[config.mk]
export PLATFORM = ihp-sg13g2
export DESIGN_NAME = mem_ctrl
export DESIGN_NICKNAME = d
export VERILOG_FILES = /design/src/rtl/mem_ctrl.sv
export SDC_FILE = /design/constraint.sdc
export NUM_CORES = 1
export LEC_CHECK = 0
export BUFFER_PORTS_ARGS = -buffer_cell sg13g2_buf_4
export CORE_MARGIN = 22
export CORE_UTILIZATION = 49
export DETAILED_ROUTE_END_ITERATION = 12
export GPL_TIMING_DRIVEN = 1
export PLACE_DENSITY = 0.79
export SLEW_MARGIN = 20
export SYNTH_ARGS = -nofsm -noshare
export SYNTH_HDL_FRONTEND = slang
export SYNTH_SLANG_ARGS = --single-unit
[constraint.sdc]
create_clock -name clk -period 1.2 [get_ports clk]
set_input_delay 0.24 -clock clk [delete_from_list [all_inputs] [get_ports clk]]
set_output_delay 0.24 -clock clk [all_outputs]
set_load 0.02 [all_outputs]
[src/rtl/mem_ctrl.sv]
// mem_ctrl: arbitrates an instruction-fetch port and a load/store port onto a
// single byte-wide synchronous RAM.
//
// A transaction moves n bytes (byte = 1, half = 2, word = 4, fetch = 4) one
// byte per cycle at consecutive addresses, with 32-bit address wrap-around.
// MEM has priority over IF. Once granted, a transaction runs to completion;
// the only exception is a fetch cancelled by if_flush.
//
// Valid/ready handshake: a requester raises *_req and holds its address and
// data stable until it sees the one-cycle *_ack pulse. Read data is valid in
// the ack cycle and is held until the next ack of the same owner. The request
// is never re-granted in its own ack cycle, because arbitration only happens
// in IDLE and the FSM leaves the ack cycle for IDLE.
//
// Ports:
//   clk, rst              clock; asynchronous active-low reset
//   if_req/if_addr        fetch request and byte address
//   if_flush              cancels a pending or in-flight fetch
//   if_ack/if_data        fetch completion pulse and little-endian word
//   mem_req/mem_we/mem_sel/mem_addr/mem_wdata   load/store request
//   mem_ack/mem_rdata     load/store completion pulse and zero-extended data
//   stallreq_if/mem       combinational stall requests to the pipeline
//   ram_a/ram_wr/ram_dout RAM address, write strobe and write byte
//   ram_din               RAM read byte (one-cycle read latency)
//   dbg_state_o           FSM state: 0 = IDLE, 1 = READ, 2 = WRITE
module mem_ctrl (
    input  logic        clk,
    input  logic        rst,
    input  logic        if_req,
    input  logic [31:0] if_addr,
    input  logic        if_flush,
    output logic        if_ack,
    output logic [31:0] if_data,
    input  logic        mem_req,
    input  logic        mem_we,
    input  logic [1:0]  mem_sel,
    input  logic [31:0] mem_addr,
    input  logic [31:0] mem_wdata,
    output logic        mem_ack,
    output logic [31:0] mem_rdata,
    output logic        stallreq_if,
    output logic        stallreq_mem,
    output logic [31:0] ram_a,
    output logic        ram_wr,
    output logic [7:0]  ram_dout,
    input  logic [7:0]  ram_din,
    output logic [1:0]  dbg_state_o
);

    typedef enum logic [1:0] {
        S_IDLE  = 2'd0,
        S_READ  = 2'd1,
        S_WRITE = 2'd2
    } state_e;

    localparam logic OWN_IF  = 1'b0;
    localparam logic OWN_MEM = 1'b1;

    state_e      state_q, state_d;
    logic        owner_q, owner_d;
    logic [2:0]  n_q, n_d;        // bytes in this transaction
    logic [2:0]  cnt_q, cnt_d;    // cycles since grant, 0 = first RAM cycle
    logic [31:0] wdata_q, wdata_d;
    logic [31:0] buf_q, buf_d;    // read assembly buffer
    logic [31:0] ram_a_q, ram_a_d;
    logic        ram_wr_q, ram_wr_d;
    logic [7:0]  ram_dout_q, ram_dout_d;
    logic [31:0] if_data_q, if_data_d;
    logic [31:0] mem_rdata_q, mem_rdata_d;

    logic [2:0]  last_rd;         // read ack cycle: n+1 after the first RAM cycle
    logic [1:0]  rd_idx;          // byte landing on ram_din this cycle
    logic [1:0]  wr_idx;          // byte to drive in the next write cycle

    assign last_rd = n_q + 3'd1;
    assign rd_idx  = 2'(cnt_q - 3'd1);
    assign wr_idx  = 2'(cnt_q + 3'd1);

    function automatic logic [2:0] size_to_n(input logic [1:0] sel);
        case (sel)
            2'b00:   return 3'd1;
            2'b01:   return 3'd2;
            default: return 3'd4;
        endcase
    endfunction

    always_ff @(posedge clk or negedge rst) begin
        if (!rst) begin
            state_q     <= S_IDLE;
            owner_q     <= OWN_IF;
            n_q         <= 3'd0;
            cnt_q       <= 3'd0;
            wdata_q     <= 32'd0;
            buf_q       <= 32'd0;
            ram_a_q     <= 32'd0;
            ram_wr_q    <= 1'b0;
            ram_dout_q  <= 8'd0;
            if_data_q   <= 32'd0;
            mem_rdata_q <= 32'd0;
        end else begin
            state_q     <= state_d;
            owner_q     <= owner_d;
            n_q         <= n_d;
            cnt_q       <= cnt_d;
            wdata_q     <= wdata_d;
            buf_q       <= buf_d;
            ram_a_q     <= ram_a_d;
            ram_wr_q    <= ram_wr_d;
            ram_dout_q  <= ram_dout_d;
            if_data_q   <= if_data_d;
            mem_rdata_q <= mem_rdata_d;
        end
    end

    always_comb begin
        state_d     = state_q;
        owner_d     = owner_q;
        n_d         = n_q;
        cnt_d       = cnt_q;
        wdata_d     = wdata_q;
        buf_d       = buf_q;
        ram_a_d     = ram_a_q;
        ram_wr_d    = 1'b0;
        ram_dout_d  = ram_dout_q;
        if_data_d   = if_data_q;
        mem_rdata_d = mem_rdata_q;

        case (state_q)
            S_IDLE: begin
                // The RAM address/strobe/byte for the first cycle are loaded
                // at the grant edge so the RAM sees them in cycle G+1.
                if (mem_req) begin
                    owner_d = OWN_MEM;
                    n_d     = size_to_n(mem_sel);
                    cnt_d   = 3'd0;
                    ram_a_d = mem_addr;
                    buf_d   = 32'd0;
                    wdata_d = mem_wdata;
                    if (mem_we) begin
                        state_d    = S_WRITE;
                        ram_wr_d   = 1'b1;
                        ram_dout_d = mem_wdata[7:0];
                    end else begin
                        state_d = S_READ;
                    end
                end else if (if_req && !if_flush) begin
                    owner_d = OWN_IF;
                    n_d     = 3'd4;
                    cnt_d   = 3'd0;
                    ram_a_d = if_addr;
                    buf_d   = 32'd0;
                    state_d = S_READ;
                end
            end

            S_READ: begin
                if (owner_q == OWN_IF && if_flush) begin
                    state_d = S_IDLE;
                end else begin
                    cnt_d = cnt_q + 3'd1;
                    if (cnt_q < n_q - 3'd1) begin
                        ram_a_d = ram_a_q + 32'd1;
                    end
                    // Data for the address of cycle c arrives in cycle c+1.
                    if (cnt_q != 3'd0 && cnt_q <= n_q) begin
                        buf_d[{rd_idx, 3'b000} +: 8] = ram_din;
                    end
                    // Publish the completed word so it is valid in the ack cycle.
                    if (cnt_q == n_q) begin
                        if (owner_q == OWN_IF) begin
                            if_data_d = buf_d;
                        end else begin
                            mem_rdata_d = buf_d;
                        end
                    end
                    if (cnt_q == last_rd) begin
                        state_d = S_IDLE;
                    end
                end
            end

            S_WRITE: begin
                cnt_d = cnt_q + 3'd1;
                if (cnt_q < n_q - 3'd1) begin
                    ram_wr_d   = 1'b1;
                    ram_a_d    = ram_a_q + 32'd1;
                    ram_dout_d = wdata_q[{wr_idx, 3'b000} +: 8];
                end
                if (cnt_q == n_q) begin
                    state_d = S_IDLE;
                end
            end

            default: state_d = S_IDLE;
        endcase
    end

    assign if_ack  = (state_q == S_READ) && (owner_q == OWN_IF) && (cnt_q == last_rd);
    assign mem_ack = ((state_q == S_READ) && (owner_q == OWN_MEM) && (cnt_q == last_rd)) ||
                     ((state_q == S_WRITE) && (cnt_q == n_q));

    assign stallreq_if  = if_req & ~if_flush & ~if_ack;
    assign stallreq_mem = mem_req & ~mem_ack;

    assign if_data     = if_data_q;
    assign mem_rdata   = mem_rdata_q;
    assign ram_a       = ram_a_q;
    assign ram_wr      = ram_wr_q;
    assign ram_dout    = ram_dout_q;
    assign dbg_state_o = state_q;

endmodule

After elaboration in Yosys (flattened, before gate mapping). Index checks and enable logic that the tools add are counted.

Order comparisons: 2. Shifts and indexed selects: 3. Muxes and demuxes: 35. Bitwise gates (word level): 8. Equal/unequal tests: 12. Add/sub/neg operators: 6. Reduce and logical (&&, ||, !) cells: 25.

Operators with widths (count): 32-bit 2-to-1 mux (8); 32-bit case mux with 3 select lines (1); 32-bit case mux with 2 select lines (1); 32-bit by 1-bit adder with 32-bit output (second input constant) (1); 32-bit bitwise mux (1); 8-bit by 7-bit variable shift with 32-bit output (first input constant) (1); 32-bit by 6-bit variable part select with 8-bit output (1); 8-bit by 7-bit variable part select with 32-bit output (1); 8-bit 2-to-1 mux (3); 8-bit case mux with 2 select lines (1); 3-bit 2-to-1 mux (5); 2-bit 2-to-1 mux (6); 4-bit AND reduction (3); 2-bit != test (second input constant) (5); 3-bit case mux with 3 select lines (1); 3-bit AND reduction (3); 1-bit logical AND (8); 5-bit negator with 7-bit output (1); 3-bit by 1-bit adder with 3-bit output (second input constant) (2); 3-bit equality test (2); 3-bit != test (second input constant) (2); 2-bit case mux with 3 select lines (1); 3-bit case mux with 2 select lines (1); 2-bit nonzero test (3); other kinds (15) (29).

Bits in registers: 178. Output and inout port bits: 111.

Depth between registers and ports, before layout. Gate-level depths: netlist (run 1).

Word-level depth: 7. Depth in mapped cells: 10. Depth with buffers taken out: 6.

Worst setup path after synthesis (run 1). No wires, ideal clock.

Path kind: register to register. Start point: register ram_a_q[0], in the netlist ram_a[0]. End point: register ram_a_q[30], in the netlist ram_a[30]. Library setup time: 0.127 ns. Period minus slack after synthesis: 1.365 ns. Path slack: -0.165 ns. Arrival: 1.239 ns. Data required time: 1.073 ns. Cell stages (with the launch flop): 9. Buffers on the path: 2. Cells stage by stage: dfrbpq_1 -> buf_8 -> nand3_1 -> buf_4 -> nor3_2 -> and3_2 -> nand3_1 -> a21o_1 -> a22oi_1.

Longest elaborated chain between the ends: 4.

Ends and longest elaborated chain: start: declaration (line 65) `logic [31:0] ram_a_q, ram_a_d;`; start signal: assignment (line 107) `ram_a_q <= ram_a_d;`; 32-bit by 1-bit adder with 32-bit output * (line 162, 186); 32-bit 2-to-1 mux * (line 161, 184); 32-bit 2-to-1 mux (line 157) `if (owner_q == OWN_IF && if_flush) begin`; 32-bit case mux with 3 select lines * (line 128) `case (state_q)`.

Every way passes the cells marked *; elsewhere a longest branch is shown, timed or not. The select of a mux whose other input is x is not followed. A chain may end at the register's enable or synchronous reset.

Worst setup path after layout (run 1).
Start point: register n_q[0]. End point: output port mem_ack.

Longest elaborated chain between the ends: 4.

Ends and longest elaborated chain: start: declaration (line 61) `logic [2:0] n_q, n_d;`; start signal: assignment (line 103) `n_q <= n_d;`; 3-bit by 1-bit adder with 3-bit output (line 75) `assign last_rd = n_q + 3'd1;`; 3-bit equality test (line 199) `assign mem_ack = ((state_q == S_READ) && (owner_q == OWN_MEM) && (cnt_q == last_rd)) ||`; 1-bit logical AND (line 199); 1-bit logical OR * (line 199); end: declaration (line 39) `output logic mem_ack,`.

Every way passes the cells marked *; elsewhere a longest branch is shown, timed or not.

==> results of run 1 <==
cell type report:
type | instances | area, um2 | area share, %
clock buffer | 49 | 1500 | 6.38
clock inverter | 14 | 76.2 | 0.323
inverter | 41 | 225 | 0.955
multi-input combinational | 570 | 6700 | 28.4
sequential | 178 | 8730 | 37.0
timing repair buffer | 448 | 6340 | 26.9
layer usage:
layer | routed length [um] | part of all wire (%) | global-route usage [%] | up-vias
Metal5 | 0 | 0 | 0 | -
Metal4 | 1370 | 3.5 | 0.200 | 0
Metal3 | 17100 | 43 | 15.7 | 224
Metal2 | 21000 | 53 | 25.5 | 3615
Metal1 | - | - | - | 4061
power by group:
part	internal (mW)	total, mW	switching (mW)
Clock	3.99	5.94	1.95
Combinational	6.23	11.6	5.41
Sequential	11.5	12.5	0.983
how the worst min path moves through the flow:
stage                                  startpoint                       to  slack (ns)  cells after the start
after global placement       buf_q[2]$_DFFE_PN0P_     buf_q[2]$_DFFE_PN0P_        0.27                      2
after detailed placement  ram_dout[3]$_DFFE_PN0P_  ram_dout[3]$_DFFE_PN0P_        0.28                      2
after CTS                           mem_wdata[30]  wdata_q[30]$_DFFE_PN0P_        0.04                      2
after floorplan              buf_q[0]$_DFFE_PN0P_     buf_q[0]$_DFFE_PN0P_        0.27                      2
after global routing                mem_wdata[30]  wdata_q[30]$_DFFE_PN0P_        0.03                      2
final                               mem_wdata[17]  wdata_q[17]$_DFFE_PN0P_        0.06                      2
timing repair:
item / 4_1_cts / 5_1_grt
setup buffers: 21 / 9
resized for setup: 52 / 70
endpoints found under the setup margin: 131 / 141
pin swaps: 22 / 47
gates cloned: 0 / 0
placed cells by master, fill, tap and decap left out, types with 28 or more instances in the layout:
| cell | instances |
|---|---|
| dfrbpq_1 | 171 |
| o21ai_1 | 139 |
| buf_1 | 117 |
| buf_16 | 32 |
| a22oi_1 | 28 |
| inv_1 | 54 |
| buf_4 | 243 |
| nand3_1 | 41 |
| buf_8 | 73 |
| nand2_1 | 70 |
| buf_2 | 32 |
| mux2_1 | 113 |
cell usage after synthesis:
master | count | area share, %
nand2_2 | 1 | 0.068
nand2_1 | 76 | 3.4
and4_1 | 4 | 0.36
inv_1 | 41 | 1.4
buf_4 | 8 | 0.72
or2_1 | 3 | 0.17
and3_1 | 5 | 0.40
a21oi_1 | 44 | 2.5
buf_8 | 5 | 0.73
a221oi_1 | 1 | 0.090
mux2_1 | 113 | 13
nand3_1 | 41 | 2.3
nor2b_1 | 9 | 0.51
or4_1 | 1 | 0.090
and2_1 | 11 | 0.62
nand2b_1 | 29 | 1.6
nor4_1 | 1 | 0.068
a21o_1 | 13 | 1.0
mux4_1 | 8 | 1.9
o21ai_1 | 139 | 7.8
nor3_1 | 5 | 0.28
nor2_1 | 19 | 0.86
buf_2 | 21 | 1.2
buf_1 | 33 | 1.5
nand4_1 | 11 | 0.74
xnor2_1 | 2 | 0.18
nand3b_1 | 2 | 0.16
a22oi_1 | 28 | 1.9
and3_2 | 1 | 0.079
dfrbpq_1 | 178 | 54
nor3_2 | 2 | 0.20
nor2b_2 | 1 | 0.079
flip-flops by register name, indices dropped and copies added, names as in the netlist:
name	flops
if_data	32
buf_q	32
n_q	3
wdata_q	32
owner_q	1
dbg_state_o	2
ram_a	32
mem_rdata	32
ram_dout	8
ram_wr	1
cnt_q	3
metrics by stage:
step	power, mW	setup TNS [ns]	util [%]	std cells
global route	31.4	-20.28	73.3	1300
finish	30.1	-10.94	73.3	1300
detailed placement	22.5	-8.05	64.8	1210
CTS	29.1	-9.53	71.6	1294
floorplan	18.0	-4.69	-	856
global placement	22.2	-5.05	64.8	1208
cell families (layout without fill, tap and decap cells):
family                 count (synthesis)  in the layout
multiplexers                         121            121
XOR/XNOR                               2              2
flip-flops                           178            178
buffers and inverters                108            552
AO/OA/AOI/OAI                        225            225
AND/OR/NAND/NOR                      222            222
==> results.py, run 1 <==
metrics = {
    "grt": {
        "first_global_vias": 7958,
        "grt_pass1_wl_um": 58500,
        "grt_use_total_pct": 10.1,
        "grt_start_max_net_pins": 17,
        "overflow": 0,
        "antenna_found_initial": 0,
    },
    "synthesis": {
        "yosys.area_share.xor_xnor_pct": 0.181,
        "synth-compound-area-share_pct": 13.3,
        "synth_cell_type_count": 32,
        "ys_seq_elements": 178,
        "syn_inst": 856,
        "syn_nets": 968,
        "synth-simple-area-share_pct": 12.1,
        "synth_comb_area_leader": "multiplexers",
        "yosys_warnings": 1,
        "ys_seq_area_share_pct": 54.2,
        "syn_area_um2": 16100,
        "synth_area_per_cell_um2": 18.8,
        "synthMuxAreaShare_pct": 14.7,
    },
    "sta": {
        "holdWs_ns": 0.0611,
        "drv_fanout": 1,
        "min_period_ns": 1.63,
        "fin_crit_sh_pct": 136,
        "rsz0062_at_grt": "true",
        "worst_pin_slew_ns": 0.254,
        "finalSetupViolations": 117,
        "layout_setup_ws_ns": -0.431,
        "clock_skew_ns": 0.00864,
        "final-hold-violation-count": 0,
        "fmax_ghz": 0.613,
        "final_max_slew_viol_count": 0,
        "slew-limit-headroom_pct": 89.9,
    },
    "place": {
        "numPortBuffers": 222,
        "pre_cts_ws_ns": -0.150,
        "hpwlAfterDp_um": 30000,
        "placed_cell_area_um2": 20800,
        "gp_congestion": 0.588,
    },
    "routing": {
        "wl_um": 39400,
        "drt_first_pass_iters": 4,
        "routed_via_density": 6.08,
        "ant_nets": 0,
        "drc": 0,
        "drt-initial-drc-count": 488,
        "dr_total_vias": 7900,
        "post_drt_wl_per_cell_um": 30.3,
    },
    "setup_path": {
        "crit_path_end_kind": "output port",
        "cpMaxStageDelayCell": "dfrbpq_2",
        "max_stage_delay_ns": 0.21,
        "r2r-start": "cnt_q[2]$_DFFE_PN0P_",
        "reg2regPathDepth": 10,
        "crit_top_cell": "buf_1",
        "r2r_slack_ns": -0.13,
        "crit_buf_inv": 3,
        "worstPathMaxFanout": 5,
        "endpoint": "mem_ack",
        "cp_num_cells": 8,
        "setup.worst_path.class": "register to output port",
        "worstPathRequired_ns": 0.96,
        "cp_top_family": "simple AND/OR/NAND/NOR gates",
        "arrival_ns": 1.39,
        "startpoint_type": "register",
        "startpoint": "n_q[0]$_DFFE_PN0P_",
        "r2r_end": "mem_rdata[5]$_DFFE_PN0P_",
        "path_cells": "buf_1 -> nor2b_1 -> a22oi_1 -> o21ai_1 -> nand3_1 -> buf_1 -> nand2_2 -> buf_8",
    },
    "hold_path": {
        "hold_path.class": "primary input to register",
    },
    "cells_and_area": {
        "fillerInstances": 1320,
        "diodes": 0,
        "fin_nets": 1400,
        "drive_above_1_share_pct": 33.9,
        "fin_area_um2": 23600,
        "area_growth_pct": 46.6,
    },
    "clock_tree": {
        "ctsHoldBuffers": 0,
        "clk_latency_ns": 0.37,
        "cts_max_level": 5,
        "clk_root_buffer_cell": "buf_8",
        "numCtsBuffers": 49,
        "cts_tree": "done",
        "cts_buffer_depth": 3,
        "clkTransAtPathRegs_ns": 0.03,
        "clkSinkCount": 178,
    },
    "die": {
        "die_x_um": 225,
        "taps": 0,
        "floorplan.die_area_um2": 50700,
        "io_pins": 223,
        "start_util_pct": 50.0,
        "rows": 47,
        "die_h_um": 225,
        "coreArea_um2": 32100,
    },
    "run_status": {
        "status": "complete, but fails checks",
        "violations": "max-fanout violations, negative setup slack",
    },
    "run": {
        "cap_viol_max_count": 0,
    },
    "power": {
        "ir_drop_v": 0.0221,
        "leakagePower_nw": 784,
        "p_per_area_nw_per_um2": 1280,
    },
}
Power figures use the tool's default switching activity.
==> run 2: changes to the inputs <==
--- a/constraint.sdc
+++ b/constraint.sdc
@@ -3,2 +3,2 @@
 set_output_delay 0.24 -clock clk [all_outputs]
-set_load 0.02 [all_outputs]
+set_load 0.005 [all_outputs]
==> run 2 against run 1 <==
  * The flow still finishes with violations (max-fanout violations, negative setup slack)
  * Sequential share of layout area grew 0.36 points
  * Flip-flop and latch count stayed put
  * Register-to-register slack got worse by 0.13 ns
  * Global-route usage grew 0.17 points
  * Critical endpoint is now stallreq_if
  * Clock power about the same
  * Die area unchanged
  * Setup slack worse by 0.099 ns
  * Critical path depth unchanged
  * Combinational power shrank 11%
  * Final area is 1.0% lower
  * Maximum frequency decreased by 5.7%
==> results.py, run 2 (same netlist as run 1, synthesis figures left out) <==
metrics = {
    "run_status": {
        "status": "complete, but fails checks",
        "violations": "max-fanout violations, negative setup slack",
    },
    "routing": {
        "drt_first_pass_iters": 5,
        "wl_metal3_um": 16900,
        "wl_um": 39700,
        "ant_nets": 0,
        "routed_via_density": 6.05,
        "drt-initial-drc-count": 530,
        "wl_metal2_um": 21400,
        "dr_total_vias": 7968,
        "post_drt_wl_per_cell_um": 30.1,
        "drc": 0,
        "route.metal4.wl_um": 1410,
    },
    "cells_and_area": {
        "diodes": 0,
        "area_growth_pct": 45.2,
        "drive_above_1_share_pct": 31.0,
        "final_cell_mix": "buf_4 (241), dfrbpq_1 (173), o21ai_1 (139), buf_1 (139), mux2_1 (113)",
        "final_util_pct": 72.6,
        "fin_nets": 1416,
        "layoutNonFillerInstCount": 1316,
        "fillerInstances": 1370,
        "mostFrequentLayoutCell": "buf_4",
    },
    "die": {
        "coreArea_um2": 32100,
        "die_h_um": 225,
        "die_x_um": 225,
        "floorplan.die_area_um2": 50700,
        "io_pins": 223,
        "taps": 0,
        "start_util_pct": 50.0,
        "rows": 47,
    },
    "setup_path": {
        "setup.worst_path.class": "register to output port",
        "startpoint_type": "register",
        "max_stage_delay_ns": 0.21,
        "r2r_slack_ns": -0.26,
        "reg2regPathDepth": 10,
        "path_cells": "nand2b_1 -> nor2b_2 -> a22oi_1 -> o21ai_1 -> buf_2 -> and3_2 -> nor2b_2 -> buf_4",
        "r2r_end": "mem_rdata[11]$_DFFE_PN0P_",
        "crit_path_end_kind": "output port",
        "cpMaxStageDelayCell": "dfrbpq_2",
        "arrival_ns": 1.49,
        "crit_top_cell": "nor2b_2",
        "r2r-start": "n_q[1]$_DFFE_PN0P_",
        "worstPathMaxFanout": 4,
        "worstPathRequired_ns": 0.96,
    },
    "hold_path": {
        "hold_path.class": "primary input to register",
        "whs_endpoint": "wdata_q[11]$_DFFE_PN0P_",
        "min_from": "mem_wdata[11]",
        "min_path_cells": 2,
    },
    "grt": {
        "grt_use_total_pct": 10.3,
        "antenna_found_initial": 0,
        "grt_pass1_wl_um": 59800,
        "grt_start_max_net_pins": 17,
        "first_global_vias": 8080,
        "overflow": 0,
    },
    "power": {
        "p_per_area_nw_per_um2": 1230,
        "leakagePower_nw": 784,
        "ir_drop_v": 0.0173,
    },
    "clock_tree": {
        "ctsHoldBuffers": 0,
        "clkSinkCount": 178,
        "clk_latency_ns": 0.37,
        "cts_max_level": 5,
        "numCtsBuffers": 49,
        "clk_root_buffer_cell": "buf_8",
        "clkTransAtPathRegs_ns": 0.03,
        "cts_tree": "done",
        "cts_buffer_depth": 3,
    },
    "place": {
        "hpwlAfterDp_um": 30300,
        "dp.cells": 1228,
        "gp_congestion": 0.596,
        "numPortBuffers": 222,
    },
    "sta": {
        "fmax_ghz": 0.578,
        "worst_pin_slew_ns": 0.243,
        "drv_fanout": 1,
        "final_max_slew_viol_count": 0,
        "layout_setup_ws_ns": -0.530,
        "fin_crit_sh_pct": 144,
        "finalSetupViolations": 127,
        "final-hold-violation-count": 0,
        "rsz0062_at_grt": "true",
        "clock_skew_ns": 0.00794,
        "slew-limit-headroom_pct": 90.3,
        "min_period_ns": 1.73,
    },
    "run": {
        "cap_viol_max_count": 0,
    },
}
-- run 2: per-layer routing --
metal   share of wire, %  GRT usage, %
Metal2                54          26.4
Metal3                43          15.6
Metal4               3.5         0.295
Metal5                 0             0
-- run 2: area by class of cell --
| cell class | count | area, um2 | area share [%] |
|---|---|---|---|
| Inverter | 41 | 223 | 0.956 |
| Timing Repair Buffer | 464 | 6240 | 26.7 |
| Multi-Input combinational cell | 570 | 6560 | 28.1 |
| Clock buffer | 49 | 1500 | 6.45 |
| Sequential cell | 178 | 8730 | 37.4 |
| Clock inverter | 14 | 76.2 | 0.327 |
-- run 2: per-stage QoR --
step	setup TNS, ns	hold slack (ns)	power [mW]	area, um2	worst slack (ns)
3_5_place_dp	-11.98	0.279	21.7	20900	-0.273
6_report	-25.53	0.0601	28.7	23300	-0.530
2_1_floorplan	-4.46	0.267	17.1	16300	-0.0892
5_1_grt	-35.13	0.0254	30.0	23300	-0.635
4_1_cts	-16.04	0.0345	28.4	23000	-0.445
3_3_place_gp	-6.01	0.275	21.4	20900	-0.0853
-- run 2: worst max path at each step --
stage | from | to | cells past startpoint
floorplan | n_q[1]$_DFFE_PN0P_ | mem_rdata[10]$_DFFE_PN0P_ | 7
global placement | if_req | ram_a[22]$_DFFE_PN0P_ | 9
detailed placement | dbg_state_o[1]$_DFFE_PN0P_ | ram_a[6]$_DFFE_PN0P_ | 10
CTS | n_q[1]$_DFFE_PN0P_ | stallreq_if | 9
global route | n_q[0]$_DFFE_PN0P_ | stallreq_mem | 8
finish | n_q[1]$_DFFE_PN0P_ | stallreq_if | 8
-- run 2: power by group --
part / internal [mW] / switching [mW]
logic: 5.88 / 4.40
registers: 11.5 / 0.968
clock network: 3.99 / 1.93
-- run 2: critical path, delay by kind of cell (launching register included) --
family	cells	cell delay, ns
AOI/OAI and AO/OA	2	0.25
DFF	1	0.21
buffers and inverters	2	0.21
and+or+nand+nor	4	0.45
-- run 2: repair_timing --
| item | CTS | global route |
|---|---|---|
| setup endpoints to repair | 138 | 164 |
| pin swaps | 21 | 19 |
| setup buffers | 15 | 14 |
| resized for setup | 46 | 39 |
==> run 3: changes to the inputs <==
--- a/config.mk
+++ b/config.mk
@@ -10,2 +10,3 @@
 export CORE_UTILIZATION = 49
+export CTS_CLUSTER_DIAMETER = 60
 export DETAILED_ROUTE_END_ITERATION = 12
--- a/constraint.sdc
+++ b/constraint.sdc
@@ -3,2 +3,2 @@
 set_output_delay 0.24 -clock clk [all_outputs]
-set_load 0.005 [all_outputs]
+set_load 0.1 [all_outputs]
==> run 3 against run 2 <==
  * The flow still finishes with violations (max-fanout violations, negative setup slack)
  * Combinational power rose by 50%
  * Final area fell by 0.30%
  * Routed wire length fell by 0.55%
  * Count of clock-buffer cells in the layout did not move
  * Critical path depth did not move
  * Die area did not move
  * Final cell count did not move
  * Sequential share of layout area rose by 0.29 points
  * Sequential power barely moved
  * Flip-flop and latch count did not move
  * Non-clock buffer count did not move
  * Power rose by 19%
==> results.py, run 3 (same netlist as run 1, synthesis figures left out) <==
metrics = {
    "sta": {
        "worst_pin_slew_ns": 0.233,
        "fmax_ghz": 0.625,
        "layout_setup_ws_ns": -0.399,
        "drv_fanout": 1,
        "min_period_ns": 1.60,
        "clock_skew_ns": 0.00457,
        "final-hold-violation-count": 0,
        "final_max_slew_viol_count": 0,
        "fin_tns_setup_ns": -19.47,
        "fin_crit_sh_pct": 133,
        "slew-limit-headroom_pct": 90.7,
        "rsz0062_at_grt": "true",
        "finalSetupViolations": 118,
    },
    "setup_path": {
        "worstPathRequired_ns": 0.96,
        "arrival_ns": 1.36,
        "setup.worst_path.class": "register to output port",
        "worstPathMaxFanout": 4,
        "startpoint_type": "register",
        "crit_path_end_kind": "output port",
    },
    "power": {
        "leakagePower_nw": 788,
        "p_per_area_nw_per_um2": 1460,
        "ir_drop_v": 0.0375,
    },
    "routing": {
        "post_drt_wl_per_cell_um": 30.0,
        "route.metal4.wl_um": 1750,
        "dr_total_vias": 8006,
        "drt-initial-drc-count": 555,
        "wl_metal2_um": 21000,
        "wl_um": 39400,
        "drt_first_pass_iters": 5,
        "routed_via_density": 6.08,
        "drc": 0,
        "ant_nets": 0,
        "wl_metal3_um": 16700,
    },
    "clock_tree": {
        "numCtsBuffers": 49,
        "clkTransAtPathRegs_ns": 0.03,
        "cts_tree": "done",
        "ctsHoldBuffers": 0,
        "clkSinkCount": 178,
        "cts_max_level": 5,
        "clk_root_buffer_cell": "buf_8",
        "cts_buffer_depth": 3,
        "clk_latency_ns": 0.37,
    },
    "cells_and_area": {
        "diodes": 0,
        "final_util_pct": 72.4,
        "fin_nets": 1416,
        "mostFrequentLayoutCell": "buf_4",
        "layoutNonFillerInstCount": 1316,
        "drive_above_1_share_pct": 33.2,
        "fillerInstances": 1358,
        "final_cell_mix": "buf_4 (230), dfrbpq_1 (151), buf_1 (143)",
        "fin_area_um2": 23300,
        "area_growth_pct": 44.7,
    },
    "grt": {
        "first_global_vias": 8137,
        "antenna_found_initial": 0,
        "grt_use_total_pct": 10.3,
        "overflow": 0,
        "grt_start_max_net_pins": 17,
        "grt_pass1_wl_um": 59700,
    },
    "die": {
        "rows": 47,
        "floorplan.die_area_um2": 50700,
        "die_x_um": 225,
        "start_util_pct": 50.0,
        "die_h_um": 225,
        "io_pins": 223,
        "coreArea_um2": 32100,
        "taps": 0,
    },
    "run": {
        "cap_viol_max_count": 0,
    },
    "run_status": {
        "status": "complete, but fails checks",
        "violations": "max-fanout violations, negative setup slack",
    },
    "place": {
        "gp_congestion": 0.589,
        "placed_cell_area_um2": 20900,
        "hpwlAfterDp_um": 30900,
        "dp.cells": 1232,
        "numPortBuffers": 222,
    },
    "hold_path": {
        "hold_path.class": "primary input to register",
    },
}
## run 3: changes by cell type in the layout (fill, tap and decap cells not counted), moves of 11 or more
cell      previous run  this run
buf_8               80        68
a21oi_2              2        13
dfrbpq_2             5        27
a21oi_1             42        31
dfrbpq_1           173       151
buf_4              241       230
buf_2               29        46
## run 3: per-layer routing
layer	GRT usage (%)	part of all wire (%)
Metal2	26.2	53
Metal3	15.8	42
Metal4	0.278	4.4
Metal5	0	0.14
## run 3: report_power, final
part           internal, mW  switching (mW)
combinational          5.84            9.70
sequential             11.6            1.01
clock                  3.99            1.90
total                  21.4            12.6
## run 3: worst paths after layout
path                                            start                     end  slack, ns  cells past startpoint
worst max-delay path               n_q[1]$_DFFE_PN0P_             stallreq_if      -0.40                      8
worst min register to register  buf_q[10]$_DFFE_PN0P_   buf_q[10]$_DFFE_PN0P_       0.29                      2
worst min-delay path                       mem_sel[0]      n_q[1]$_DFFE_PN0P_       0.06                      3
max in group asynchronous                         rst  wdata_q[3]$_DFFE_PN0P_       0.59                      4
worst max register to register   cnt_q[1]$_DFFE_PN0P_    ram_a[0]$_DFFE_PN0P_      -0.25                     10
min in group asynchronous                         rst  if_data[0]$_DFFE_PN0P_       0.20                      2
## run 3: through the flow
| stage | hold slack, ns | power [mW] | setup WS [ns] |
|---|---|---|---|
| finish | 0.0569 | 34.0 | -0.399 |
| global route | 0.0222 | 35.3 | -0.516 |
| floorplan | 0.267 | 22.8 | -0.266 |
| global placement | 0.275 | 26.8 | -0.0958 |
| CTS | 0.0343 | 33.4 | -0.408 |
| detailed placement | 0.281 | 27.1 | -0.158 |
## run 3: area by class of cell
cell class                      instances  area (um2)  share of cell area, %
Sequential cell                       178        8770                   37.7
Clock inverter                         14        76.2                  0.328
Multi-Input combinational cell        570        6620                   28.4
Inverter                               41         225                  0.967
Clock buffer                           49        1500                   6.47
Timing Repair Buffer                  464        6070                   26.1
## run 3: repair_timing
| item | in CTS | in global routing |
|---|---|---|
| setup endpoints to repair | 116 | 140 |
| gates resized for setup | 30 | 54 |
| pin swaps | 14 | 32 |
| setup buffers | 20 | 8 |
## run 3: critical path, cell delays in order, from the launching register on
cell and delay (ns):
dfrbpq_2 0.19, nand2b_1 0.09, nor2b_2 0.12, a22oi_1 0.07, o21ai_1 0.11, buf_1 0.10
and3_2 0.15, nor2b_2 0.04, buf_8 0.11
